**src/rtl/pdm_sample_sched.sv**
```systemverilog
// +--------------------------------------------------------------------------+
// | pdm_sample_sched: sample FIFO, tick scheduler and soft-start ramp for    |
// | the PDM modulator. Optional macro PDM_SCHED_HOLD_EN holds on underrun.   |
// | Rev 1.0                                                                  |
// +--------------------------------------------------------------------------+
`default_nettype none

module pdm_sample_sched #(
  parameter int WIDTH     = 16,
  parameter int DEPTH     = 8,
  parameter int TICK_DIV  = 2048,
  parameter int RAMP_STEP = 64
) (
  input  logic                     clk_in,
  input  logic                     rst_in,
  input  logic [WIDTH-1:0]         sample_in,
  input  logic                     sample_valid_in,
  output logic                     sample_ready_out,
  input  logic                     enable_in,
  input  logic                     mute_in,
  output logic [WIDTH-1:0]         level_out,
  output logic                     tick_out,
  output logic                     underrun_out,
  output logic [$clog2(DEPTH):0]   fill_out,
  output logic [1:0]               state_out
);

  localparam int AW = $clog2(DEPTH);
  localparam int CW = $clog2(TICK_DIV);
  localparam logic [CW-1:0]    TICK_LAST = CW'(TICK_DIV - 1);
  localparam logic [WIDTH-1:0] MID       = {1'b1, {(WIDTH-1){1'b0}}};
  localparam logic [WIDTH:0]   STEP      = (WIDTH+1)'(RAMP_STEP);
  localparam logic [AW:0]      FULL_CNT  = (AW+1)'(DEPTH);
`ifdef PDM_SCHED_HOLD_EN
  localparam bit HOLD = 1'b1;
`else
  localparam bit HOLD = 1'b0;
`endif

  typedef enum logic [1:0] {
    S_IDLE      = 2'd0,
    S_RAMP_UP   = 2'd1,
    S_RUN       = 2'd2,
    S_RAMP_DOWN = 2'd3
  } state_t;

  state_t           state_q;
  logic [WIDTH-1:0] level_q;
  logic [CW-1:0]    cnt_q;
  logic [AW-1:0]    wr_q;
  logic [AW-1:0]    rd_q;
  logic [AW:0]      count_q;
  logic [WIDTH-1:0] mem_q [DEPTH];

  logic             tick;
  logic             empty;
  logic             full;
  logic             push;
  logic             pop;
  logic             flush;
  logic [WIDTH-1:0] head;
  logic [WIDTH-1:0] conv;
  logic [WIDTH:0]   up_sum;
  logic [WIDTH-1:0] up_lvl_d;
  logic [WIDTH-1:0] dn_lvl_d;
  logic [WIDTH-1:0] run_lvl_d;

  assign tick  = (cnt_q == TICK_LAST);
  assign empty = (count_q == '0);
  assign full  = (count_q == FULL_CNT);
  assign sample_ready_out = !full && (state_q == S_RAMP_UP || state_q == S_RUN);
  assign push  = sample_valid_in && sample_ready_out;
  assign pop   = tick && (state_q == S_RUN) && !empty;

  assign head  = mem_q[rd_q];
  assign conv  = {~head[WIDTH-1], head[WIDTH-2:0]};

  // Ramp arithmetic is one bit wider so the clamp sees any carry.
  assign up_sum    = {1'b0, level_q} + STEP;
  assign up_lvl_d  = (up_sum >= {1'b0, MID}) ? MID : up_sum[WIDTH-1:0];
  assign dn_lvl_d  = ({1'b0, level_q} > STEP) ? (level_q - STEP[WIDTH-1:0]) : '0;
  assign run_lvl_d = !empty ? (mute_in ? MID : conv) : (HOLD ? level_q : MID);

  assign flush = tick && (state_q == S_RAMP_DOWN) && (dn_lvl_d == '0);

  assign level_out    = level_q;
  assign tick_out     = tick;
  assign underrun_out = tick && (state_q == S_RUN) && empty;
  assign fill_out     = count_q;
  assign state_out    = state_q;

  always_ff @(posedge clk_in) begin
    if (push) begin
      mem_q[wr_q] <= sample_in;
    end
  end

  always_ff @(posedge clk_in) begin
    if (rst_in) begin
      state_q <= S_IDLE;
      level_q <= '0;
      cnt_q   <= '0;
      wr_q    <= '0;
      rd_q    <= '0;
      count_q <= '0;
    end else begin
      cnt_q <= tick ? '0 : cnt_q + 1'b1;

      if (flush) begin
        wr_q    <= '0;
        rd_q    <= '0;
        count_q <= '0;
      end else begin
        if (push) wr_q <= wr_q + 1'b1;
        if (pop)  rd_q <= rd_q + 1'b1;
        if (push && !pop)      count_q <= count_q + 1'b1;
        else if (!push && pop) count_q <= count_q - 1'b1;
      end

      case (state_q)
        S_IDLE: begin
          level_q <= '0;
          if (enable_in) state_q <= S_RAMP_UP;
        end
        S_RAMP_UP: begin
          if (tick) level_q <= up_lvl_d;
          if (!enable_in)                   state_q <= S_RAMP_DOWN;
          else if (tick && up_lvl_d == MID) state_q <= S_RUN;
        end
        S_RUN: begin
          if (tick)       level_q <= run_lvl_d;
          if (!enable_in) state_q <= S_RAMP_DOWN;
        end
        S_RAMP_DOWN: begin
          if (tick) begin
            level_q <= dn_lvl_d;
            if (dn_lvl_d == '0) state_q <= S_IDLE;
          end
        end
        default: state_q <= S_IDLE;
      endcase
    end
  end

endmodule

`default_nettype wire
```
**config.mk**
```make
export PLATFORM = ihp-sg13g2
export DESIGN_NAME = pdm_sample_sched
export DESIGN_NICKNAME = d
export VERILOG_FILES = /design/src/rtl/pdm_sample_sched.sv
export SDC_FILE = /design/constraint.sdc
export NUM_CORES = 1
export LEC_CHECK = 0
export BUFFER_PORTS_ARGS = -buffer_cell sg13g2_buf_4
export CORE_ASPECT_RATIO = 2
export CORE_MARGIN = 20
export CORE_UTILIZATION = 65
export CTS_CLUSTER_DIAMETER = 30
export CTS_CLUSTER_SIZE = 4
export DETAILED_ROUTE_END_ITERATION = 7
export PLACE_DENSITY = 0.87
export SKIP_LAST_GASP = 1
export SLEW_MARGIN = 20
export SYNTH_ARGS = -nofsm -noshare
export SYNTH_HDL_FRONTEND = slang
export SYNTH_SLANG_ARGS = --single-unit
```
**constraint.sdc**
```tcl
create_clock -name clk_in -period 4.3 [get_ports clk_in]
set_input_delay 0.86 -clock clk_in [delete_from_list [all_inputs] [get_ports clk_in]]
set_output_delay 0.86 -clock clk_in [all_outputs]
set_load 0.01 [all_outputs]
```
==> results of run 1 <==
## worst max-delay path, cell delays in order, from the launching register on
cell and delay, ns:
dfrbpq_1 0.23, and4_1 0.26, nand3_1 0.37, inv_2 0.18
buf_4 0.15
## layout by cell type, fill, tap and decap left out, types with 4 or more instances in the layout
cell,netlist,layout
nor3_1,17,17
buf_16,4,16
o21ai_1,24,24
buf_4,14,45
nand2b_1,4,4
or2_1,5,5
nand2_1,33,33
and3_1,8,8
nor2b_1,5,5
mux2_1,145,145
mux4_1,32,32
tiehi,1,170
nor4_1,9,9
or4_1,4,4
nand4_1,10,10
xor2_1,11,11
buf_8,7,33
a21o_1,8,8
a21oi_1,16,16
inv_1,15,25
nor2_1,33,33
a221oi_1,15,15
buf_1,36,47
nand3_1,16,16
dfrbpq_1,170,170
and2_1,4,4
a22oi_1,4,4
xnor2_1,8,8
## kinds of logic after synthesis
logic type	synth area share, %
other	0.0463
and+or+nand+nor	9.25
xor gates and xnor gates	1.76
AOI/OAI and AO/OA	4.72
DFF	53.1
muxes	24.6
buffers and inverters	6.55
## power by group
group          internal, µW  switching [µW]
Sequential             2360            65.5
Clock                  1110             523
Combinational           196             147
Total                  3670             736
## metal layers
layer	vias up	track usage (%)	wire length (µm)	share of wire, %
Metal5	-	0	21	0.072
Metal4	6	1.33	2230	7.6
Metal2	2937	28.5	16600	56
Metal1	2946	-	-	-
Metal3	339	13.1	10500	36
## metrics by stage
| step | hold slack [ns] | util [%] | cell area [µm²] | power [µW] |
|---|---|---|---|---|
| 2_1_floorplan | 0.287 | - | 16900 | 2690 |
| 3_3_place_gp | 0.300 | 71.9 | 17000 | 2760 |
| 3_5_place_dp | 0.309 | 71.9 | 17000 | 2770 |
| 4_1_cts | 0.319 | 78.5 | 18500 | 4400 |
| 5_1_grt | 0.326 | 78.5 | 18500 | 4510 |
| 6_report | 0.316 | 78.5 | 18500 | 4400 |
## cells in the mapped netlist (2+ instances only)
library cell,number
nor4_1,9
buf_2,14
a21oi_1,16
mux2_1,145
xnor2_1,8
buf_4,14
nand2_1,33
nand3_1,16
a22oi_1,4
nor4_2,2
and3_1,8
and2_1,4
buf_8,7
or4_1,4
a21o_1,8
nor2b_1,5
nand2b_1,4
nand4_1,10
nor3_1,17
a221oi_1,15
inv_1,15
and4_1,2
buf_1,36
nor2_1,33
o21ai_1,24
buf_16,4
dfrbpq_1,170
xor2_1,11
or2_1,5
mux4_1,32
## state kept, by name, indices dropped and copies added, names as in the netlist, named ones only
signal     count
mem_q        128
level_out     16
cnt_q         11
fill_out       4
rd_q           3
wr_q           3
state_out      2
## area by class of cell
| cell class | count | area (µm²) |
|---|---|---|
| tie | 170 | 1230 |
| timing repair buffer | 92 | 994 |
| clock buffer | 49 | 1500 |
| fill | 814 | 5060 |
| clock inverter | 10 | 54.4 |
| multi-input combinational | 421 | 6320 |
| inverter | 16 | 88.9 |
| sequential | 170 | 8330 |
## path summary, 6_finish.rpt
| kind | from | cells after the start | slack (ns) | end |
|---|---|---|---|---|
| min reg2reg | mem_q[2][7]$_DFFE_PP_ | 1 | 0.32 | mem_q[2][7]$_DFFE_PP_ |
| max | cnt_q[0]$_SDFF_PP0_ | 4 | 1.87 | tick_out |
| max reg2reg | state_out[0]$_SDFFE_PP0P_ | 7 | 2.19 | mem_q[7][7]$_DFFE_PP_ |
| min | mem_q[2][7]$_DFFE_PP_ | 1 | 0.32 | mem_q[2][7]$_DFFE_PP_ |
==> metrics.txt, run 1 <==
status=finished, violations left; failing checks=max-fanout violations; Mean Syn Cell Area=23.0 µm²; final wirelength=29400 µm; share of cells above drive strength 1=a little over a tenth; n_diodes=0; Avg WL per Cell=31.6 µm; # setup viols final=0; Hold WC Path Type=flop to flop; Final ANT Viol Nets=0; Reg clk slew, reported paths=0.03 ns; tap cells=0; Leak Pwr=0.468 µW; Distinct cells, synth=38; clock sink count=170; Slew Viols, Final=0; clock latency on the worst-skew pair=around 0.37 ns; std cell rows=57; TritonCTS buffer count=around 50; CTS Hold Bufs=0; Chip Height=around 260 µm; I/O pin cnt=46; Setup TNS Final=0 ns; dpl hpwl=~21000 µm; CTS tree=built; post-route minimum period=2.43 ns; worst-case clock skew=~0.011 ns; crit-path max FO=7; CP Class=flop to primary output; Total GRT Usage=10.3%; Final period util=a little under three fifths; cts repair resizes=0; Yosys top cell area share=a little over half; Vias=slightly above 6000; Remaining DRCs=0; Hold Vio Cnt, Final=0; clk root buf=buf_8; IO buf count=45; flops & latches, synth=170; Max IR drop VDD=4570 µV; Mapped Area=15700 µm²; Worst EP arrival=1.57 ns; crit path capture type=primary output; TritonRoute pass-1 iters=5; Die Span X=roughly 150 µm; deepest level of the CTS H-tree=5; core area=approximately 24000 µm²; grt total ovfl=0; Main synth FF type=dfrbpq_1; Slew headroom=~84%; die area=~39000 µm²; Least-Margin Pin Slew=between 0.4 and 0.5 ns; largest net degree at the start of global routing=17; cells after synthesis=683; worst path required time=3.44 ns; initial DRC count=540; f_max=412 MHz; Layout area overhead=18.1%; final worst slack=1.87 ns; cell accounting for the most synthesized area=dfrbpq_1; RSZ-0062 raised after global routing=false; Critical Path Start Type=flop; nets@finish=941; Max Cap Violations=0; register area share after synthesis=53.1%; Initial Util=between 60% and 70%; Vias per Instance=6.71; dpl ws=1.99 ns; pwr dens=roughly 240 nW/µm²; placed insts=a little under 900; initial antenna violation count=0; max-fanout violation count=1; Setup Buffers After CTS=0; Area contributors post-synth=dfrbpq_1 53%, mux2_1 17%, mux4_1 7.8%; synth warn=1; first-pass GRT wire length=between 40000 and 50000 µm; Clock Tree Buf Depth=3; vias in the first global route=approximately 6200; Final Non-Filler Cells=roughly 930; routability cong.=around 0.53
Note: power is estimated with default switching activity, not from simulation.
==> run 2: changes to the inputs <==
--- a/config.mk
+++ b/config.mk
@@ -8,11 +8,11 @@
 export BUFFER_PORTS_ARGS = -buffer_cell sg13g2_buf_4
 export CORE_ASPECT_RATIO = 2
 export CORE_MARGIN = 20
-export CORE_UTILIZATION = 65
+export CORE_UTILIZATION = 55
 export CTS_CLUSTER_DIAMETER = 30
 export CTS_CLUSTER_SIZE = 4
 export DETAILED_ROUTE_END_ITERATION = 7
-export PLACE_DENSITY = 0.87
+export PLACE_DENSITY = 0.78
 export SKIP_LAST_GASP = 1
 export SLEW_MARGIN = 20
 export SYNTH_ARGS = -nofsm -noshare
==> constraint.sdc (replaced) <==
create_clock -name clk_in -period 1.95 [get_ports clk_in]
set_input_delay 0.39 -clock clk_in [delete_from_list [all_inputs] [get_ports clk_in]]
set_output_delay 0.39 -clock clk_in [all_outputs]
set_load 0.01 [all_outputs]
==> run 2 against run 1 <==
  * The flow still finishes with violations (max-fanout violations)
  * Critical endpoint is now underrun_out
  * Highest routed layer is now Metal4
  * Flip-flop and latch count unchanged
  * Sequential power grew 120%
  * Largest cell class unchanged
  * Core utilization fell by 12 points
  * Sequential share of layout area decreased by 0.37 points
  * Routed wire length shrank 2.8%
  * Non-clock buffer count grew 13
  * First-iteration DRC count is 26% lower
  * Setup slack got worse by 1.8 ns
  * Register-to-register slack worse by 2.0 ns
  * Final area grew 0.83%
  * Via count down 3.6%
==> metrics.txt, run 2 (synthesized netlist as in run 1, its figures left out) <==
tap cells=0 (unchanged); n_diodes=0 (unchanged); worst-case clock skew=0.00941 ns (-0.00119 ns); CTS tree=built; R2R Setup Slk=0.20 ns (-1.99 ns); Hold Slack=0.239 ns (-0.0772 ns); hold endpoint=mem_q[2][9]$_DFFE_PP_; Slew Viols, Final=0 (unchanged); largest net degree at the start of global routing=17 (unchanged); Setup TNS Final=0 ns (unchanged); # setup viols final=0 (unchanged); first-pass GRT wire length=44100 µm (-2.2%); Initial Util=56.2% (-10 points); grt total ovfl=0 (unchanged); dpl hpwl=21400 µm (+2.8%); std cell rows=62 (+8.8%); placed insts=880 (+1.3%); hold depth=2 (+1); Slew headroom=84.4% (+0.73 points); CP Class=flop to primary output; Worst EP arrival=1.44 ns (-0.13 ns); clock latency on the worst-skew pair=0.37 ns (about the same); Crit. Startpoint=state_out[1]$_SDFFE_PP0P_; Vias=6002 (-3.6%); die area=44400 µm² (+14%); Critical Path Start Type=flop; share of cells above drive strength 1=12.3% (+1.4 points); clock sink count=170 (unchanged); initial antenna violation count=0 (unchanged); nets@finish=954 (+1.4%); TritonCTS buffer count=49 (unchanged); post-route minimum period=between 1.5 and 2 ns; CP max-delay cell=nor2b_1; crit-path max FO=8 (+1); f_max=545 MHz; Clock Tree Buf Depth=3 (unchanged); Largest register FFs=128 (unchanged); status=finished, violations left; Largest stage delay, worst path=0.23 ns (-0.14 ns); Levels on crit path=6 (+2); Chip Height=279 µm (+7.4%); max-fanout violation count=1 (unchanged); Metal2 usage=25.8% (-2.7 points); RSZ-0062 raised after global routing=false; failing checks=max-fanout violations; deepest level of the CTS H-tree=5 (unchanged); commonest non-fill, non-tap cells in the layout=170 x dfrbpq_1, 170 x tiehi, 145 x mux2_1; crit path capture type=primary output; Die Span X=159 µm (+6.4%); CP Cell Sequence=buf_1 -> nor2b_1 -> nand4_1 -> buf_4 -> nor2_1 -> buf_4; Top reg by flops=mem_q; Leak Pwr=0.715 µW (+53%); most used cell along the critical path=buf_4; Reg clk slew, reported paths=0.03 ns (about the same); GR Layer Usage Metal3=11.1% (-2.1 points); Avg WL per Cell=30.3 µm (-4.2%); Layout area overhead=19.1%; Final Non-Filler Cells=941 (+1.4%); worst hold start=sample_in[9]; Least-Margin Pin Slew=0.391 ns (-0.0183 ns); Metal4 Use GR=0.528% (-0.81 points); Final period util=between 90% and 100%; IO buf count=45 (unchanged); Crit path max-delay family=simple AND/OR/NAND/NOR gates; r2r startpoint=state_out[0]$_SDFFE_PP0P_; Buffers & Inverters on Critical Path=3 (+1); core area=27900 µm² (+18%); I/O pin cnt=46 (unchanged); Final ANT Viol Nets=0 (unchanged); Total GRT Usage=8.86% (-1.5 points); Remaining DRCs=0 (unchanged); CTS Hold Bufs=0 (unchanged); global routing's busiest layer=Metal2; reg2reg path depth=6 (-1); Max Cap Violations=0 (unchanged); routability cong.=0.530 (+0.19%); clk root buf=buf_8; Max IR drop VDD=3980 µV (-13%); initial DRC count=399 (-26%); RR Endpoint=mem_q[7][13]$_DFFE_PP_; Vias per Instance=6.38 (-5.0%); dpl ws=0.164 ns (-1.83 ns); Hold WC Path Type=input port to flop; pwr dens=519 nW/µm² (+120%); final worst slack=0.116 ns (-1.76 ns); TritonRoute pass-1 iters=4 (-1); worst path required time=1.56 ns (-1.88 ns); vias in the first global route=6038 (-3.2%); Hold Vio Cnt, Final=0 (unchanged); final wirelength=28500 µm (-2.8%)
==> run 2: worst max path at each step <==
| stage | slack [ns] | end |
|---|---|---|
| floorplan | 0.50 | mem_q[7][10]$_DFFE_PP_ |
| global placement | 0.27 | mem_q[7][7]$_DFFE_PP_ |
| detailed placement | 0.16 | mem_q[7][13]$_DFFE_PP_ |
| CTS | 0.09 | underrun_out |
| global route | 0.005 | underrun_out |
| finish | 0.12 | underrun_out |
==> run 2: layout make-up <==
type / instances / area (µm²)
fillers: 1211 / 9220
flip-flops and latches: 170 / 8330
multi-input cells: 421 / 6320
clock buffers: 49 / 1500
tie cells: 170 / 1230
repair buffers: 105 / 1150
inverters: 16 / 88.9
clock inverters: 10 / 54.4
==> run 2: layer usage <==
metal	routed length (µm)	share of wire, %
Metal2	16400	57
Metal3	10400	36
Metal4	1740	6.1
Metal5	0	0
==> run 2: timing repair <==
action,4_1_cts,5_1_grt
pin swaps,1,0
setup buffers,2,0
setup endpoints to repair,1,1
resized for setup,0,1
==> run 2: metrics by stage <==
stage	utilization, %	power [µW]	instance area (µm²)
3_3_place_gp	61.3	6080	17100
2_1_floorplan	-	5930	16900
3_5_place_dp	61.3	6110	17100
5_1_grt	66.9	9950	18700
6_report	66.9	9680	18700
4_1_cts	66.9	9710	18700
==> run 2: power breakdown <==
part	switching [µW]	internal [µW]
Combinational	307	436
Clock	1140	2450
Sequential	139	5210
Total	1590	8090
==> run 3: changes to the inputs <==
--- a/config.mk
+++ b/config.mk
@@ -13,6 +13,7 @@
 export CTS_CLUSTER_SIZE = 4
 export DETAILED_ROUTE_END_ITERATION = 7
 export PLACE_DENSITY = 0.78
+export REMOVE_ABC_BUFFERS = 1
 export SKIP_LAST_GASP = 1
 export SLEW_MARGIN = 20
 export SYNTH_ARGS = -nofsm -noshare
==> run 3 against run 2 <==
  * The run still ends with max-fanout violations unresolved
  * Largest cell class unchanged
  * Global-route usage about the same
  * Clock skew down 0.0014 ns
  * Die area unchanged
  * Register-to-register slack about the same
==> metrics.txt, run 3 (synthesized netlist as in run 1, its figures left out) <==
CTS Hold Bufs=0 (unchanged); FILL cells=1227 (+1.3%); CP endpoint=tick_out; share of cells above drive strength 1=12.2% (-0.093 points); f_max=547 MHz (+0.32%); nets@finish=953 (-0.10%); Initial Util=56.2% (unchanged); R2R Setup Slk=0.21 ns (about the same); first-pass GRT wire length=44400 µm (+0.62%); Remaining DRCs=0 (unchanged); pwr dens=520 nW/µm² (+0.23%); clock latency on the worst-skew pair=0.37 ns (about the same); routability cong.=0.536 (+1.2%); Least-Margin Pin Slew=0.504 ns (+0.113 ns); Max IR drop VDD=7420 µV (+87%); crit-path max FO=8 (unchanged); max-fanout violation count=1 (unchanged); crit path capture type=primary output; Final period util=93.7% (-0.30 points); status=finished, violations left; worst-case clock skew=0.00800 ns (-0.00142 ns); Max Cap Violations=0 (unchanged); CTS tree=built; Largest register FFs=128 (unchanged); tap cells=0 (unchanged); Final ANT Viol Nets=0 (unchanged); Setup TNS Final=0 ns (unchanged); die area=44400 µm² (unchanged); vias in the first global route=6107 (+1.1%); reg2reg path depth=6 (unchanged); Slew headroom=79.9% (-4.5 points); I/O pin cnt=46 (unchanged); IO buf count=45 (unchanged); Leak Pwr=0.712 µW (-0.48%); Total GRT Usage=8.90% (+0.033 points); TritonCTS buffer count=49 (unchanged); commonest non-fill, non-tap cells in the layout=170 x dfrbpq_1, 170 x tiehi, 145 x mux2_1; largest net degree at the start of global routing=17 (unchanged); Worst EP arrival=1.44 ns (about the same); CP Cell Sequence=and4_1 -> nand3_1 -> inv_2 -> buf_2 -> buf_4; Area after DPL=17100 µm² (about the same); Die Span X=159 µm (unchanged); Critical Path Start Type=flop; Final Power=9710 µW (+0.29%); Crit. Startpoint=cnt_q[0]$_SDFF_PP0_; RSZ-0062 raised after global routing=true; RR Endpoint=mem_q[6][10]$_DFFE_PP_; CP Class=flop to primary output; clk root buf=buf_8; Clock Tree Buf Depth=3 (unchanged); dpl hpwl=21500 µm (+0.68%); Slew Viols, Final=0 (unchanged); dpl ws=0.226 ns (+0.0617 ns); Vias per Instance=6.40 (+0.29%); core area=27900 µm² (unchanged); # setup viols final=0 (unchanged); Layout area overhead=19.2% (about the same); n_diodes=0 (unchanged); r2r startpoint=state_out[0]$_SDFFE_PP0P_; post-route minimum period=1.83 ns (-0.00582 ns); Hold WC Path Type=input port to flop; Largest stage delay, worst path=0.26 ns (+0.03 ns); total area of multi-input combinational cells=6320 µm² (about the same); std cell rows=62 (unchanged); Sequential Area=8330 µm² (unchanged); grt total ovfl=0 (unchanged); deepest level of the CTS H-tree=5 (unchanged); worst path required time=1.56 ns (about the same); Vias=6013 (+0.18%); Hold Vio Cnt, Final=0 (unchanged); Top reg by flops=mem_q; fin area=18700 µm² (about the same); TritonRoute pass-1 iters=5 (+1); Avg WL per Cell=30.7 µm (+1.2%); final worst slack=0.122 ns (+0.00582 ns); initial DRC count=294 (-26%); Chip Height=279 µm (unchanged); clock sink count=170 (unchanged); final wirelength=28900 µm (+1.1%); failing checks=max-fanout violations; CP max-delay cell=and4_1; Reg clk slew, reported paths=0.02 ns (about the same); initial antenna violation count=0 (unchanged)
[run 3: cell types whose count changed in the layout (fill, tap and decap cells not counted)]
cell | previous run | this run
and4_1 | 1 | 2
and4_2 | 1 | 0
buf_2 | 8 | 7
buf_4 | 51 | 49
buf_8 | 33 | 35
nor2b_1 | 5 | 4
nor2b_2 | 1 | 2
[run 3: stage by stage]
stage | std cells | hold WS [ns] | util [%]
after floorplan | 777 | 0.283 | -
after global placement | 879 | 0.302 | 61.3
after detailed placement | 879 | 0.309 | 61.3
after CTS | 940 | 0.160 | 67.0
after global routing | 940 | 0.145 | 67.0
final | 940 | 0.179 | 67.0
[run 3: worst min-delay path by stage]
stage / startpoint / to / slack [ns] / cells past startpoint
after floorplan: cnt_q[0]$_SDFF_PP0_ / cnt_q[0]$_SDFF_PP0_ / 0.28 / 1
after global routing: rst_in / cnt_q[10]$_SDFF_PP0_ / 0.14 / 2
after global placement: cnt_q[0]$_SDFF_PP0_ / cnt_q[0]$_SDFF_PP0_ / 0.30 / 1
after detailed placement: mem_q[1][3]$_DFFE_PP_ / mem_q[1][3]$_DFFE_PP_ / 0.31 / 1
after CTS: rst_in / cnt_q[10]$_SDFF_PP0_ / 0.16 / 2
final: rst_in / cnt_q[10]$_SDFF_PP0_ / 0.18 / 2
[run 3: cell type report]
type,count,area share (%)
Inverter,16,0.476
Sequential cell,170,44.6
Clock buffer,49,8.05
Timing Repair Buffer,104,6.19
Tie cell,170,6.60
Clock inverter,10,0.291
Multi-Input combinational cell,421,33.8
[run 3: repair_timing]
item / in CTS / in global routing
setup endpoints to repair: 1 / 2
gates resized for setup: 0 / 2
endpoints found under the hold margin: 0 / 0
pin swaps: 1 / 0
setup buffers: 2 / 0
[run 3: metal layers]
layer   part of all wire [%]  global-route usage [%]  up-vias  routed length [µm]
Metal2                    59                    25.9     2834               17000
Metal3                    36                    11.3      212               10500
Metal5                     0                       0        -                   0
Metal4                   4.8                   0.331        0                1380
Metal1                     -                       -     2967                   -
[run 3: report_power, final]
part,internal [µW],total (µW),switching [µW]
combinational,435,751,316
sequential,5210,5350,137
clock,2450,3610,1170
total,8090,9710,1620
[run 3: worst max-delay path: cells and delay by family (launching register included)]
family / cells / cell delay (ns)
and+or+nand+nor: 2 / 0.44
buffers and inverters: 3 / 0.39
DFF: 1 / 0.22
